==> src/rtl/pong_pkg.sv <==
// Shared Pong definitions: FSM state encodings and default board, paddle,
// score and serve constants.
package pong_pkg;

    localparam int unsigned C_GAME_WIDTH    = 40;
    localparam int unsigned C_GAME_HEIGHT   = 30;
    localparam int unsigned C_PADDLE_HEIGHT = 6;
    localparam int unsigned C_SCORE_LIMIT   = 9;
    localparam int unsigned C_SERVE_FRAMES  = 60;

    localparam int unsigned TILE_W  = 6;
    localparam int unsigned SCORE_W = 4;
    localparam int unsigned STATE_W = 3;

    typedef enum logic [STATE_W-1:0] {
        ST_IDLE    = 3'b000,
        ST_RUNNING = 3'b001,
        ST_P1_WINS = 3'b010,
        ST_P2_WINS = 3'b011,
        ST_CLEANUP = 3'b100
    } state_e;

endpackage

==> src/rtl/button_edge.sv <==
// Registered rising-edge detector for a synchronous button level.
// Ports: i_clk, i_rst (async active-high), i_btn level in, o_rise one-cycle
// registered pulse on each low-to-high transition of i_btn.
module button_edge (
    input  logic i_clk,
    input  logic i_rst,
    input  logic i_btn,
    output logic o_rise
);

    logic level_q;
    logic rise_q;

    // level_q resets high so a button already held through reset must be
    // seen low before it can produce an event.
    always_ff @(posedge i_clk or posedge i_rst) begin
        if (i_rst) begin
            level_q <= 1'b1;
            rise_q  <= 1'b0;
        end else begin
            level_q <= i_btn;
            rise_q  <= i_btn & ~level_q;
        end
    end

    assign o_rise = rise_q;

endmodule

==> src/rtl/pong_game_ctrl.sv <==
// Pong game controller: start handling, miss detection, scoring, win and
// serve-delay sequencing.
// Ports: i_clk, i_rst (async active-high), i_game_start level,
// i_frame_tick pulse, ball and paddle tile positions in; o_game_active,
// scores, win flags and FSM state out (all registered).
module pong_game_ctrl
    import pong_pkg::*;
#(
    parameter int unsigned c_game_width    = C_GAME_WIDTH,
    parameter int unsigned c_game_height   = C_GAME_HEIGHT,
    parameter int unsigned c_paddle_height = C_PADDLE_HEIGHT,
    parameter int unsigned c_score_limit   = C_SCORE_LIMIT,
    parameter int unsigned c_serve_frames  = C_SERVE_FRAMES
) (
    input  logic               i_clk,
    input  logic               i_rst,
    input  logic               i_game_start,
    input  logic               i_frame_tick,
    input  logic [TILE_W-1:0]  i_ball_x,
    input  logic [TILE_W-1:0]  i_ball_y,
    input  logic [TILE_W-1:0]  i_paddle_y_p1,
    input  logic [TILE_W-1:0]  i_paddle_y_p2,
    output logic               o_game_active,
    output logic [SCORE_W-1:0] o_p1_score,
    output logic [SCORE_W-1:0] o_p2_score,
    output logic               o_p1_wins,
    output logic               o_p2_wins,
    output logic [STATE_W-1:0] o_state
);

    localparam int unsigned ROW_W = TILE_W + 1;
    localparam int unsigned CNT_W = 6;

    logic               start_evt;
    state_e             state_q, state_d;
    logic [SCORE_W-1:0] p1_score_q, p1_score_d;
    logic [SCORE_W-1:0] p2_score_q, p2_score_d;
    logic [SCORE_W-1:0] score_inc_c;
    logic [CNT_W-1:0]   frame_cnt_q, frame_cnt_d;
    logic               p1_miss_c, p2_miss_c;
    logic               p1_miss_q, p2_miss_q;
    logic               game_active_q, p1_wins_q, p2_wins_q;

    button_edge u_start_edge (
        .i_clk  (i_clk),
        .i_rst  (i_rst),
        .i_btn  (i_game_start),
        .o_rise (start_evt)
    );

    // Row test uses a 7-bit paddle bottom so paddles near row 63 don't wrap.
    always_comb begin
        p1_miss_c = (i_ball_x == TILE_W'(0)) &&
                    (({1'b0, i_ball_y} < {1'b0, i_paddle_y_p1}) ||
                     ({1'b0, i_ball_y} > ({1'b0, i_paddle_y_p1} +
                                          ROW_W'(c_paddle_height) - ROW_W'(1))));
        p2_miss_c = (i_ball_x == TILE_W'(c_game_width - 1)) &&
                    (({1'b0, i_ball_y} < {1'b0, i_paddle_y_p2}) ||
                     ({1'b0, i_ball_y} > ({1'b0, i_paddle_y_p2} +
                                          ROW_W'(c_paddle_height) - ROW_W'(1))));
    end

    // State register, miss pipeline and registered outputs.
    always_ff @(posedge i_clk or posedge i_rst) begin
        if (i_rst) begin
            state_q       <= ST_IDLE;
            p1_score_q    <= '0;
            p2_score_q    <= '0;
            frame_cnt_q   <= '0;
            p1_miss_q     <= 1'b0;
            p2_miss_q     <= 1'b0;
            game_active_q <= 1'b0;
            p1_wins_q     <= 1'b0;
            p2_wins_q     <= 1'b0;
        end else begin
            state_q       <= state_d;
            p1_score_q    <= p1_score_d;
            p2_score_q    <= p2_score_d;
            frame_cnt_q   <= frame_cnt_d;
            p1_miss_q     <= p1_miss_c;
            p2_miss_q     <= p2_miss_c;
            game_active_q <= (state_d == ST_RUNNING);
            p1_wins_q     <= (state_d == ST_P1_WINS);
            p2_wins_q     <= (state_d == ST_P2_WINS);
        end
    end

    // Next-state, scoring and serve counter.
    always_comb begin
        state_d     = state_q;
        p1_score_d  = p1_score_q;
        p2_score_d  = p2_score_q;
        frame_cnt_d = '0;
        score_inc_c = '0;

        unique case (state_q)
            ST_IDLE: begin
                if (start_evt) state_d = ST_RUNNING;
            end
            ST_RUNNING: begin
                // P1 miss wins the tie; scores saturate at the limit.
                if (p1_miss_q) begin
                    score_inc_c = (p2_score_q < SCORE_W'(c_score_limit)) ?
                                  p2_score_q + SCORE_W'(1) : p2_score_q;
                    p2_score_d  = score_inc_c;
                    state_d     = (score_inc_c == SCORE_W'(c_score_limit)) ?
                                  ST_P2_WINS : ST_CLEANUP;
                end else if (p2_miss_q) begin
                    score_inc_c = (p1_score_q < SCORE_W'(c_score_limit)) ?
                                  p1_score_q + SCORE_W'(1) : p1_score_q;
                    p1_score_d  = score_inc_c;
                    state_d     = (score_inc_c == SCORE_W'(c_score_limit)) ?
                                  ST_P1_WINS : ST_CLEANUP;
                end
            end
            ST_CLEANUP: begin
                frame_cnt_d = frame_cnt_q;
                if (i_frame_tick) begin
                    if (frame_cnt_q + CNT_W'(1) == CNT_W'(c_serve_frames)) begin
                        frame_cnt_d = '0;
                        state_d     = ST_IDLE;
                    end else begin
                        frame_cnt_d = frame_cnt_q + CNT_W'(1);
                    end
                end
            end
            ST_P1_WINS, ST_P2_WINS: begin
                if (start_evt) begin
                    p1_score_d = '0;
                    p2_score_d = '0;
                    state_d    = ST_CLEANUP;
                end
            end
            default: state_d = ST_IDLE;
        endcase
    end

    assign o_game_active = game_active_q;
    assign o_p1_score    = p1_score_q;
    assign o_p2_score    = p2_score_q;
    assign o_p1_wins     = p1_wins_q;
    assign o_p2_wins     = p2_wins_q;
    assign o_state       = state_q;

endmodule

==> config.mk <==
export PLATFORM = asap7
export DESIGN_NAME = pong_game_ctrl
export DESIGN_NICKNAME = d
export VERILOG_FILES = /design/src/rtl/pong_pkg.sv /design/src/rtl/button_edge.sv /design/src/rtl/pong_game_ctrl.sv
export SDC_FILE = /design/constraint.sdc
export NUM_CORES = 1
export LEC_CHECK = 0
export ABC_AREA = 0
export BUFFER_PORTS_ARGS = -buffer_cell BUFx2_ASAP7_75t_R
export CORE_MARGIN = 2.5
export CORE_UTILIZATION = 25
export CORNER = BC
export CTS_BUF_LIST = BUFx2_ASAP7_75t_R
export DETAILED_ROUTE_END_ITERATION = 16
export HOLD_SLACK_MARGIN = 2.0
export SLEW_MARGIN = 20
export SYNTH_ARGS = -nofsm -noshare
export SYNTH_HDL_FRONTEND = slang
export SYNTH_SLANG_ARGS = --single-unit
==> constraint.sdc <==
# times in ps, capacitances in fF
create_clock -name i_clk -period 330 [get_ports i_clk]
set_clock_uncertainty 20 [all_clocks]
set_input_delay 16.5 -clock i_clk [delete_from_list [all_inputs] [get_ports i_clk]]
set_output_delay 16.5 -clock i_clk [all_outputs]
set_load 2 [all_outputs]
Yosys cells after proc, flatten, opt, wreduce, memory -nomap -nowiden
Index checks and enable logic that the tools add are counted.
{"block": "op_classes", "n_lt_le_gt_ge": 6, "bitwise": 2, "reduce_logical": 10, "n_mux": 20, "n_addsub": 7, "eq_ne": 16}
{"operator": "two-way mux 3 bit", "n": 8}
{"operator": "two-way mux 4 bit", "n": 6}
{"operator": "two-way mux 6 bit", "n": 3}
{"operator": "case mux 4 bit (2 select lines)", "n": 2}
{"operator": "adder 6 x 3 -> 7 bit (second input constant)", "n": 2}
{"operator": "greater-than comparator 6 x 7 -> 1 bit", "n": 2}
{"operator": "subtractor 7 x 1 -> 7 bit (second input constant)", "n": 2}
{"operator": "== test 3 x 2 -> 1 bit (second input constant)", "n": 4}
{"operator": "== test 6 bit (second input constant)", "n": 2}
{"operator": "< comparator 6 bit", "n": 2}
{"operator": "case mux 3 bit (4 select lines)", "n": 1}
{"operator": "adder 4 x 1 -> 4 bit (second input constant)", "n": 2}
{"operator": "== test 4 bit (second input constant)", "n": 2}
{"operator": "< comparator 4 bit (second input constant)", "n": 2}
{"operator": "inequality test 2 bit (second input constant)", "n": 4}
{"operator": "adder 6 x 1 -> 6 bit (second input constant)", "n": 1}
{"operator": "== test 3 x 1 -> 1 bit (second input constant)", "n": 2}
{"operator": "logical NOT 6 bit", "n": 1}
{"operator": "AND reduction 4 bit", "n": 1}
{"operator": "== test 3 bit (second input constant)", "n": 1}
{"operator": "logical NOT 3 bit", "n": 1}
{"operator": "AND reduction 3 bit", "n": 1}
{"operator": "logical AND 1 bit", "n": 2}
{"operator": "logical OR 1 bit", "n": 2}
{"operator": "5 further kinds", "n": 5}
{"block": "word_totals", "inputBits": 28, "out_inout_bits": 14, "register_bits": 24, "elab_cells": 72}

Longest topological paths before layout
Gate-level depths: netlist of run 1.
{"block": "depth", "word_depth": 8, "depth_mapped": 7, "mapped_depth_nobuf": 6}

Modules after synthesis
Synthesis of run 1 repeated with hierarchy kept, for this count alone.
{"block": "hier_totals", "hier_cells": 195, "area_unflattened_um2": 25.150}
{"mod": "pong_game_ctrl", "instances": 1, "area_per_inst_um2": 24.115, "cells_each": 189, "seq_area_each_um2": 8.340}
{"mod": "button_edge", "instances": 1, "area_per_inst_um2": 1.035, "cells_each": 6, "seq_area_each_um2": 0.758}

Worst setup path before layout of run 1
OpenSTA, ideal clock, no wires.
{"block": "synth_path", "path_type": "flip-flop to flip-flop", "start": "reg state_q[0] (netlist: o_state[0])", "end": "reg p1_score_q[2] (netlist: o_p1_score[2])", "setup_ps": 14.6, "arrival_ps": 171.7, "stages_incl_launch_ff": 7, "path_slack_ps": 123.7, "t_required_ps": 295.4, "synth_period_minus_slack_ps": 206.3, "n_path_buf": 0, "path_cell_list": "DFFASRHQNx1 INVx2 AND4x1 OA211x2 AND3x1 XNOR2x2 AND2x2"}
{"block": "synth_via", "elab_chain_len": 4, "word_cells_on_any_way": 10, "cone_classes": "eq/ne (6); mux (1); reduce/logical (3)"}
{"element": "start, declared", "line_no": "pong_game_ctrl.sv:35", "text": "state_e state_q, state_d;"}
{"element": "start signal, assigned", "line_no": "pong_game_ctrl.sv:76", "text": "state_q <= state_d;"}
{"element": "== test 3 x 2 -> 1 bit", "line_no": "pong_game_ctrl.sv:96", "text": "unique case (state_q)"}
{"element": "OR reduction 2 bit", "line_no": "pong_game_ctrl.sv:96"}
{"element": "inequality test 2 x 1 -> 1 bit (no line) or nonzero test 2 bit (tied branches)"}
{"element": "AND reduction 4 bit (no line)"}
{"element": "end signal, assigned", "line_no": "pong_game_ctrl.sv:77", "text": "p1_score_q <= p1_score_d;"}
{"element": "end, declared", "line_no": "pong_game_ctrl.sv:36", "text": "logic [SCORE_W-1:0] p1_score_q, p1_score_d;"}
Parallel ways exist; a longest one is shown, timed or not.
A chain may end at the register's enable or synchronous reset.

Worst setup path in the final report of run 1
{"block": "layout_path", "start": "reg state_q[2] (netlist: o_state[2])", "end": "reg frame_cnt_q[5]"}
{"block": "layout_via", "elab_chain_len": 2, "word_cells_on_any_way": 3, "cone_classes": "eq/ne (2); mux (1)"}
{"element": "== test 3 bit (*)", "line_no": "pong_game_ctrl.sv:96"}
{"element": "inequality test 2 bit (no line) or two-way mux 6 bit (tied branches)"}
{"element": "end signal, assigned", "line_no": "pong_game_ctrl.sv:79", "text": "frame_cnt_q <= frame_cnt_d;"}
{"element": "end, declared", "line_no": "pong_game_ctrl.sv:39", "text": "logic [CNT_W-1:0] frame_cnt_q, frame_cnt_d;"}
Mark *: on every way between the ends. The rest lies on a longest branch, timed or not.

==> run metrics, run 1 <==
largest net degree at the start of global routing 25; Hold WS 2.90 ps; PostCTS Resize Cnt 0; clk slew on worst S/H paths 32 ps; leading post-synthesis cells by cell area DFFASRHQNx1 (33%), AND2x2 (5.7%), INVx1 (5.5%); Sw Share 38.3%; Seq cells post-synth 24; Detailed Route WL 605 um; DRC viols 0; Clk pwr share 22.5%; Vias 2150; setup TNS 0 ps; critical path required time 336 ps; Register-to-Register Path Depth 6; Die Wd 15.5 um; Root Driver BUFx2; largest area contributor in the netlist DFFASRHQNx1; first-pass GRT wire length 965 um; worst slew pin tran 150 ps; Die Ht 15.5 um; reg-to-reg startpoint o_state[2]; io pins 42; final setup margin 103 ps; CTS Buf Count 3; vias per inst 5.80; initial drt markers 47; synth-to-layout area growth 24.3%; die footprint 241 sq um; M2 WL 251 um; Slew Limit Fails 0; top-count cell post-synth INVx1; CP startpoint kind flop; number of max-cap violations 0; Peak VDD IR 2780 uV; Reg area 9.10 sq um; final setup fails 0; Power Internal 136 uW; ratio of cells with drive above 1 in the final layout 43.7%; Synth top area share 32.9%; status complete, no violations; Fmax 4400 MHz; distinct cell type count after synthesis 39; fillers 515; total track usage 2.94%; Final Critical Period 227 ps; worst rel slew slack 53.0%; Hold Path Class in2async; Rows 38; M4 routed WL 81 um; Top FF cell, synth DFFASRHQNx1; M3 WL 253 um; Post-DP HPWL 507 um; synthesized area 27.7 sq um; critical path arrival 233 ps; DR pass1 iterations 2; WL/cell 1.63 um; Top Metal Used M5; ant diodes 0; R2R Path End frame_cnt_q[5]; pwr dens 6410 mW/mm^2; Worst-Skew Late Latency 37 ps; Final Hold Vio Count 0; CTS tree done; Worst Setup Slack post-DPL 109 ps; GRT Residual Overflow 0; Antenna Violating Nets Remaining 0; CP Capture Type flop; syn avg cell area 0.126 sq um; cells after synthesis 219; Core Area 107 sq um; period utilization 68.8%; PortBufs 41; reg-to-reg slack, setup 103 ps; combinational power share 39.1%; Setup CP Type reg2reg; Initial Util 25.8%; H-tree levels 1; CTS sink count 24; register area share after synthesis 32.9%; most frequent cells after synthesis INVx1 (35), DFFASRHQNx1 (24), AND2x2 (18); P_leak 18.3 nW; RSZ-0062 raised after global routing no; multi-input logic area 15.8 sq um; Final Wtd Congestion 0.515; sequential share of power 38.4%; CTS Buffer Depth 2; vias in the first global route 2039; Async S/R FF share, synth 100%; nets 324; NetSw 84.5 uW; Max FO, Critical Path 8; yosys warns 1
-- kinds of logic after synthesis --
family	count (synthesis)	synth area share (%)
flip-flops	24	32.9
other	1	0.158
AND/OR/NAND/NOR	77	25.5
adder cells (fa/ha/maj)	2	0.948
XOR/XNOR	13	7.58
buffers and inverters	47	10.0
AO/OA/AOI/OAI	55	22.9
-- how the worst max path moves through the flow --
stage / startpoint / end / slack, ps / cells after the start
finish: o_state[2] / frame_cnt_q[5] / 103 / 6
global route: o_state[2] / frame_cnt_q[5] / 98 / 6
CTS: o_state[2] / frame_cnt_q[5] / 104 / 6
detailed placement: o_state[2] / frame_cnt_q[5] / 109 / 6
global placement: o_state[2] / frame_cnt_q[5] / 111 / 6
floorplan: o_state[0] / o_p1_score[2] / 124 / 6
-- worst max-delay path: stages, from the launching register on --
cell and delay [ps]:
DFFASRHQNx1 70, INVx4 12, AND4x1 18, OR3x2 30, OR3x1 25, XOR2x2 25
AND2x2 14
-- repair_timing --
item                                    4_1_cts  5_1_grt
endpoints found under the setup margin        0        0
setup buffers                                 0        0
hold endpoints to repair                     29        1
hold buffers                                 15        1
-- sequential cells by signal, summed over array words and instances (netlist names) --
| name | count |
|---|---|
| frame_cnt_q | 6 |
| o_p1_score | 4 |
| o_p2_score | 4 |
| o_state | 3 |
| o_game_active | 1 |
| o_p1_wins | 1 |
| o_p2_wins | 1 |
| p1_miss_q | 1 |
| p2_miss_q | 1 |
| u_start_edge.level_q | 1 |
| u_start_edge.o_rise | 1 |
-- cells in the final DEF (no fill, tap or decap), types with 2 or more instances in the layout --
cell,count
AO32x1,2
AND5x1,3
BUFx2,60
OAI21x1,5
AND3x1,14
NOR2x1,6
AND2x2,18
XOR2x2,4
OR5x1,2
NAND2x1,6
INVx2,2
DFFASRHQNx1,24
XNOR2x2,8
OR4x1,3
AOI21x1,4
INVx1,35
OA22x2,2
OR2x2,3
AND4x1,4
TIEHIx1,24
AO21x1,12
OR3x1,16
MAJx2,2
OA211x2,12
OA21x2,10
-- area by class of cell --
| cell class | instances | share of cell area (%) |
|---|---|---|
| flip-flops and latches | 24 | 26.4 |
| clock inverters | 1 | 0.212 |
| repair buffers | 57 | 12.1 |
| multi-input cells | 147 | 45.8 |
| inverters | 39 | 5.34 |
| well taps | 76 | 6.44 |
| tie cells | 24 | 3.05 |
| clock buffers | 3 | 0.635 |
-- per-stage QoR --
stage               total power [mW]  instances  utilization, %  cell area [sq um]
floorplan                      0.150        242               -               28.7
global placement               0.170        351            30.7               33.0
detailed placement             0.171        351            30.7               33.0
CTS                            0.223        370            32.0               34.4
global route                   0.231        371            32.0               34.4
finish                         0.221        371            32.0               34.4
-- power groups by stage --
| stage | Sequential [mW] | Clock, mW | Combinational (mW) |
|---|---|---|---|
| floorplan | 0.0857 | 0 | 0.0647 |
| global placement | 0.0870 | 0 | 0.0835 |
| detailed placement | 0.0870 | 0 | 0.0840 |
| CTS | 0.0847 | 0.0510 | 0.0871 |
| global route | 0.0853 | 0.0536 | 0.0918 |
| finish | 0.0848 | 0.0496 | 0.0864 |
-- layer usage --
layer,up-vias,track usage (%)
M5,0,0.754
M6,0,0
M7,-,0
M3,105,5.11
M1,884,-
M4,14,1.90
M2,1147,6.71
No activity file was read; power rests on OpenSTA's default activity.
==> inputs of run 2 (changes only) <==
==> constraint.sdc (replaced) <==
# times in ps, capacitances in fF
create_clock -name i_clk -period 220 [get_ports i_clk]
set_clock_uncertainty 20 [all_clocks]
set_input_delay 11 -clock i_clk [delete_from_list [all_inputs] [get_ports i_clk]]
set_output_delay 11 -clock i_clk [all_outputs]
set_load 2 [all_outputs]
==> run 2 against run 1 <==
  * Non-clock buffer count grew 12
  * Utilization grew 0.88 points
  * Routed wire length shrank 0.33%
  * Die area is the same
  * Largest power group unchanged
  * Register-to-register slack lost 95 ps
  * Total power grew 50%
  * Final cell count grew 3.2%
  * Sequential share of layout area shrank 0.71 points
  * Maximum frequency grew 7.1%
==> run metrics, run 2 (synthesized netlist as in run 1, its figures left out) <==
status complete, no violations (unchanged); ant diodes 0 (unchanged); Fmax 4720 MHz (was 4400 MHz); routing usage on M2 6.82% (was 6.71%); critical path arrival 219 ps (was 233 ps); grt M4 use 1.89% (was 1.90%); CP Capture Type flop (unchanged); Antenna Violating Nets Remaining 0 (unchanged); Rows 38 (unchanged); Sw Share 37.7% (was 38.3%); synth-to-layout area growth 27.8% (was 24.3%); Register-to-Register Path Depth 5 (was 6); Worst-Skew Late Latency 38 ps (was 37 ps); WL/cell 1.57 um (was 1.63 um); Final Critical Period 212 ps (was 227 ps); Hold Path Class in2async (unchanged); CTS Buf Count 3 (unchanged); ratio of cells with drive above 1 in the final layout 45.9% (was 43.7%); pwr dens 9360 mW/mm^2 (was 6410 mW/mm^2); reg-to-reg startpoint o_state[0] (was o_state[2]); CP startpoint kind flop (unchanged); GRT busiest layer M2 (unchanged); first-pass GRT wire length 976 um (was 965 um); Power Internal 206 uW (was 136 uW); Final Core Density 32.9% (was 32.0%); vias in the first global route 2076 (was 2039); Worst setup startpoint o_state[0] (was o_state[2]); DR pass1 iterations 4 (was 2); CTS sink count 24 (unchanged); worst slew pin tran 46.6 ps (was 150 ps); Max FO, Critical Path 7 (was 8); RSZ-0062 raised after global routing no (unchanged); total track usage 2.98% (was 2.94%); Root Driver BUFx2 (unchanged); GRT Residual Overflow 0 (unchanged); Core Area 107 sq um (unchanged); max FFs per register 6 (unchanged); post-CTS setup buffer count 0 (unchanged); io pins 42 (unchanged); Initial Util 25.8% (unchanged); sequential share of power 37.7% (was 38.4%); CTS Buffer Depth 2 (unchanged); vias per inst 5.84 (was 5.80); Clk pwr share 21.3% (was 22.5%); setup TNS 0 ps (unchanged); R2R Path End frame_cnt_q[5] (unchanged); nets 336 (was 324); largest net degree at the start of global routing 14 (was 25); period utilization 96.4% (was 68.8%); P_leak 19.4 nW (was 18.3 nW); reg-to-reg slack, setup 8 ps (was 103 ps); Die Ht 15.5 um (unchanged); Vias 2235 (was 2150); commonest non-fill, non-tap cell in the layout BUFx2 (unchanged); M3 Use GR 5.14% (was 5.11%); fillers 545 (was 515); CTS tree done (unchanged); DRC viols 0 (unchanged); Peak VDD IR 3320 uV (was 2780 uV); Post-DP HPWL 510 um (was 507 um); number of max-cap violations 0 (unchanged); die footprint 241 sq um (unchanged); Detailed Route WL 603 um (was 605 um); most frequent cells in the layout BUFx2 (66), INVx1 (35), DFFASRHQNx1 (24), TIEHIx1 (24), AND2x2 (18) (was BUFx2 (60), INVx1 (35), DFFASRHQNx1 (24), TIEHIx1 (24), AND2x2 (18)); Final Hold Vio Count 0 (unchanged); H-tree levels 1 (unchanged); combinational power share 40.9% (was 39.1%); PostCTS Resize Cnt 0 (unchanged); Reg with most FFs frame_cnt_q (unchanged); worst rel slew slack 85.4% (was 53.0%); initial drt markers 53 (was 47); clk slew on worst S/H paths 31 ps (was 32 ps); final setup fails 0 (unchanged); Slew Limit Fails 0 (unchanged); PortBufs 41 (unchanged); Die Wd 15.5 um (unchanged); NetSw 125 uW (was 84.5 uW); Setup CP Type reg2reg (unchanged); critical path required time 227 ps (was 336 ps); Final Wtd Congestion 0.509 (was 0.515)
==> run 2: cell count changes in the layout (fill, tap and decap cells not counted) <==
cell,change
BUFx3,+6
BUFx2,+6
INVx2,+1
INVx3,-1
==> run 2: area by class of cell <==
| class | count | area, sq um | area share [%] |
|---|---|---|---|
| Sequential cell | 24 | 9.10 | 25.7 |
| Tie cell | 24 | 1.05 | 2.97 |
| Clock inverter | 1 | 0.0583 | 0.165 |
| Timing Repair Buffer | 69 | 5.12 | 14.5 |
| Multi-Input combinational cell | 147 | 15.8 | 44.6 |
| Inverter | 39 | 1.84 | 5.19 |
| Tap cell | 76 | 2.22 | 6.27 |
| Clock buffer | 3 | 0.219 | 0.618 |
==> run 2: worst max path at each step <==
stage | end | slack, ps | cells after the start
2_1_floorplan | o_p1_score[2] | 14 | 6
3_3_place_gp | frame_cnt_q[5] | 12 | 5
3_5_place_dp | frame_cnt_q[5] | 12 | 5
4_1_cts | o_p1_score[2] | 9 | 6
5_1_grt | frame_cnt_q[5] | 4 | 5
6_report | frame_cnt_q[5] | 8 | 5
==> run 2: per-stage QoR <==
stage	setup WS, ps	area, sq um	cells	hold WS [ps]	total power [mW]
after floorplan	13.7	28.7	242	-19.0	0.226
after global placement	12.4	33.5	357	-6.70	0.258
after detailed placement	11.9	33.5	357	-6.66	0.259
after CTS	8.58	35.4	383	3.10	0.335
after global routing	3.79	35.4	383	3.42	0.346
final	7.97	35.4	383	3.27	0.331
==> run 2: per-layer routing <==
layer  vias to the layer above  routed length [um]
M1                         908                   -
M2                        1204                 251
M3                         110                 253
M4                          13                  81
M5                           0                  16
M6                           0                   0
M7                           -                   0
==> run 2: critical path: stages (launching register included) <==
cell	delay, ps
DFFASRHQNx1	63
AND4x1	24
OR3x2	30
OR3x1	26
XOR2x2	25
AND2x2	14
==> run 2: power groups by stage <==
| stage | combinational, mW | clock, mW | sequential [mW] |
|---|---|---|---|
| after global placement | 0.130 | 0 | 0.128 |
| after CTS | 0.137 | 0.0732 | 0.125 |
| after floorplan | 0.0971 | 0 | 0.129 |
| after global routing | 0.143 | 0.0766 | 0.126 |
| final | 0.136 | 0.0707 | 0.125 |
| after detailed placement | 0.130 | 0 | 0.128 |
==> run 2: what timing repair did <==
action                                  4_1_cts  5_1_grt
endpoints found under the setup margin        0        0
hold endpoints to repair                     18        0
hold buffers                                 22        0
==> inputs of run 3 (changes only) <==
--- a/config.mk
+++ b/config.mk
@@ -6,14 +6,14 @@
 export NUM_CORES = 1
 export LEC_CHECK = 0
 export ABC_AREA = 0
-export BUFFER_PORTS_ARGS = -buffer_cell BUFx2_ASAP7_75t_R
+export ABC_CLOCK_PERIOD_IN_PS = 220
+export BUFFER_PORTS_ARGS = -buffer_cell BUFx4_ASAP7_75t_R
 export CORE_MARGIN = 2.5
 export CORE_UTILIZATION = 25
 export CORNER = BC
 export CTS_BUF_LIST = BUFx2_ASAP7_75t_R
 export DETAILED_ROUTE_END_ITERATION = 16
 export HOLD_SLACK_MARGIN = 2.0
-export SLEW_MARGIN = 20
 export SYNTH_ARGS = -nofsm -noshare
 export SYNTH_HDL_FRONTEND = slang
 export SYNTH_SLANG_ARGS = --single-unit
==> run 3 against run 2 <==
  * Utilization rose by 1.0 points
  * Final cell count fell by 0.26%
  * Hold slack better by 0.81 ps
  * Global-route usage barely moved
  * Sequential share of layout area down 0.79 points
  * Sequential cell count unchanged
==> run metrics, run 3 (synthesized netlist as in run 1, its figures left out) <==
Final Critical Period 215 ps (was 212 ps); number of max-cap violations 0 (unchanged); critical path depth 5 (unchanged); count of buffer and inverter cells on the critical path 0 (unchanged); final setup fails 0 (unchanged); DR pass1 iterations 2 (was 4); Critical Path End frame_cnt_q[5] (unchanged); multi-input logic area 15.8 sq um (unchanged); Antenna Violating Nets Remaining 0 (unchanged); ratio of cells with drive above 1 in the final layout 45.8% (was 45.9%); cts hold-fix bufs 20 (was 22); delay-heaviest family, CP simple AND/OR/NAND/NOR gates (unchanged); fillers 553 (was 545); Peak VDD IR 3090 uV (was 3320 uV); CTS Buffer Depth 2 (unchanged); Hold Path Class in2async (unchanged); Root Driver BUFx2 (unchanged); reg-to-reg startpoint o_state[0] (unchanged); first-pass GRT wire length 983 um (was 976 um); Worst setup startpoint o_state[0] (unchanged); Vias 2184 (was 2235); CTS sink count 24 (unchanged); PostCTS Resize Cnt 0 (unchanged); worst rel slew slack 85.6% (was 85.4%); Critical Path Max Stage Delay 63 ps (about the same); combinational power share 43.1% (was 40.9%); Setup CP Type reg2reg (unchanged); ant diodes 0 (unchanged); critical path required time 224 ps (was 227 ps); period utilization 97.7% (was 96.4%); critical path arrival 219 ps (about the same); Reg area 9.10 sq um (unchanged); final setup margin 5.13 ps (was 7.97 ps); setup TNS 0 ps (unchanged); most frequent cells in the layout BUFx4 (41), INVx1 (35), BUFx2 (24), DFFASRHQNx1 (24), TIEHIx1 (24) (was BUFx2 (66), INVx1 (35), DFFASRHQNx1 (24), TIEHIx1 (24), AND2x2 (18)); Worst Setup Slack post-DPL 11.9 ps (about the same); Initial Util 25.8% (unchanged); io pins 42 (unchanged); Core Area 107 sq um (unchanged); worst slew pin tran 46.1 ps (was 46.6 ps); die footprint 241 sq um (unchanged); Sw Share 36.4% (was 37.7%); synth-to-layout area growth 31.8% (was 27.8%); Detailed Route WL 598 um (was 603 um); worst path cell trace AND4x1 > OR3x2 > OR3x1 > XOR2x2 > AND2x2 (unchanged); NetSw 125 uW (about the same); WL/cell 1.57 um (about the same); post-CTS setup buffer count 0 (unchanged); Worst-Skew Late Latency 37 ps (was 38 ps); Slew Limit Fails 0 (unchanged); CP startpoint kind flop (unchanged); reg-to-reg slack, setup 5 ps (was 8 ps); R2R Path End frame_cnt_q[5] (unchanged); initial drt markers 75 (was 53); Die Ht 15.5 um (unchanged); vias per inst 5.72 (was 5.84); clk slew on worst S/H paths 30 ps (was 31 ps); CTS Buf Count 3 (unchanged); pwr dens 9430 mW/mm^2 (was 9360 mW/mm^2); Final Hold Vio Count 0 (unchanged); M2 WL 249 um (was 251 um); total track usage 3.00% (was 2.98%); CP Capture Type flop (unchanged); Die Wd 15.5 um (unchanged); DRC viols 0 (unchanged); M4 routed WL 82 um (was 81 um); Reg with most FFs frame_cnt_q (unchanged); M3 WL 245 um (was 253 um); Post-DP HPWL 515 um (was 510 um); Clk pwr share 20.6% (was 21.3%); Max FO, Critical Path 7 (unchanged); P_leak 20.8 nW (was 19.4 nW); nets 335 (was 336); status complete, no violations (unchanged); CTS tree done (unchanged); Critical Path Slowest Stage Cell DFFASRHQNx1 (unchanged); Register-to-Register Path Depth 5 (unchanged); sequential share of power 36.3% (was 37.7%); Power Internal 219 uW (was 206 uW); Fmax 4650 MHz (was 4720 MHz); Final Wtd Congestion 0.507 (was 0.509); H-tree levels 1 (unchanged); RSZ-0062 raised after global routing no (unchanged); commonest non-fill, non-tap cell in the layout BUFx4 (was BUFx2); GRT Residual Overflow 0 (unchanged); PortBufs 41 (unchanged); Rows 38 (unchanged); max FFs per register 6 (unchanged); vias in the first global route 2052 (was 2076); largest net degree at the start of global routing 14 (unchanged)
run 3: changes by cell type in the layout (fill, tap and decap cells not counted):
cell	change
BUFx2	-42
BUFx4	+41
run 3: power by group through the flow:
stage               combinational (mW)  sequential (mW)  clock, mW
detailed placement               0.143            0.129          0
global placement                 0.142            0.128          0
floorplan                       0.0971            0.129          0
CTS                              0.150            0.125     0.0740
finish                           0.148            0.125     0.0708
global route                     0.156            0.126     0.0776
run 3: worst min path at each step:
stage,cells past startpoint,endpoint,start
6_report,6,u_start_edge.level_q,i_rst
4_1_cts,5,u_start_edge.level_q,i_game_start
3_3_place_gp,1,u_start_edge.level_q,i_game_start
2_1_floorplan,0,u_start_edge.level_q,i_game_start
5_1_grt,6,u_start_edge.level_q,i_rst
3_5_place_dp,1,u_start_edge.level_q,i_game_start
run 3: cell type report:
class	instances	share of cell area (%)
Multi-Input combinational cell	147	43.2
Sequential cell	24	24.9
Timing Repair Buffer	68	17.1
Tap cell	76	6.07
Inverter	39	5.03
Tie cell	24	2.88
Clock buffer	3	0.599
Clock inverter	1	0.160
run 3: tightest hold or removal path, delay by kind of cell:
family | cells | cell delay [ps]
buffers and inverters | 6 | 73
run 3: routing by layer:
| metal | vias to the layer above | part of all wire, % | global-route usage, % |
|---|---|---|---|
| M4 | 14 | 14 | 1.92 |
| M6 | 0 | 0 | 0 |
| M7 | - | 0 | 0 |
| M5 | 0 | 3.5 | 0.853 |
| M2 | 1172 | 42 | 7.04 |
| M1 | 907 | - | - |
| M3 | 91 | 41 | 4.99 |
run 3: metrics by stage:
| stage | instances | hold slack, ps | area, sq um | util, % | power [mW] |
|---|---|---|---|---|---|
| 2_1_floorplan | 242 | -19.0 | 28.7 | - | 0.226 |
| 3_3_place_gp | 357 | -2.03 | 34.7 | 32.3 | 0.271 |
| 3_5_place_dp | 357 | -2.03 | 34.7 | 32.3 | 0.272 |
| 4_1_cts | 381 | 2.83 | 36.4 | 33.9 | 0.349 |
| 5_1_grt | 382 | 3.67 | 36.5 | 34.0 | 0.360 |
| 6_report | 382 | 4.08 | 36.5 | 34.0 | 0.344 |
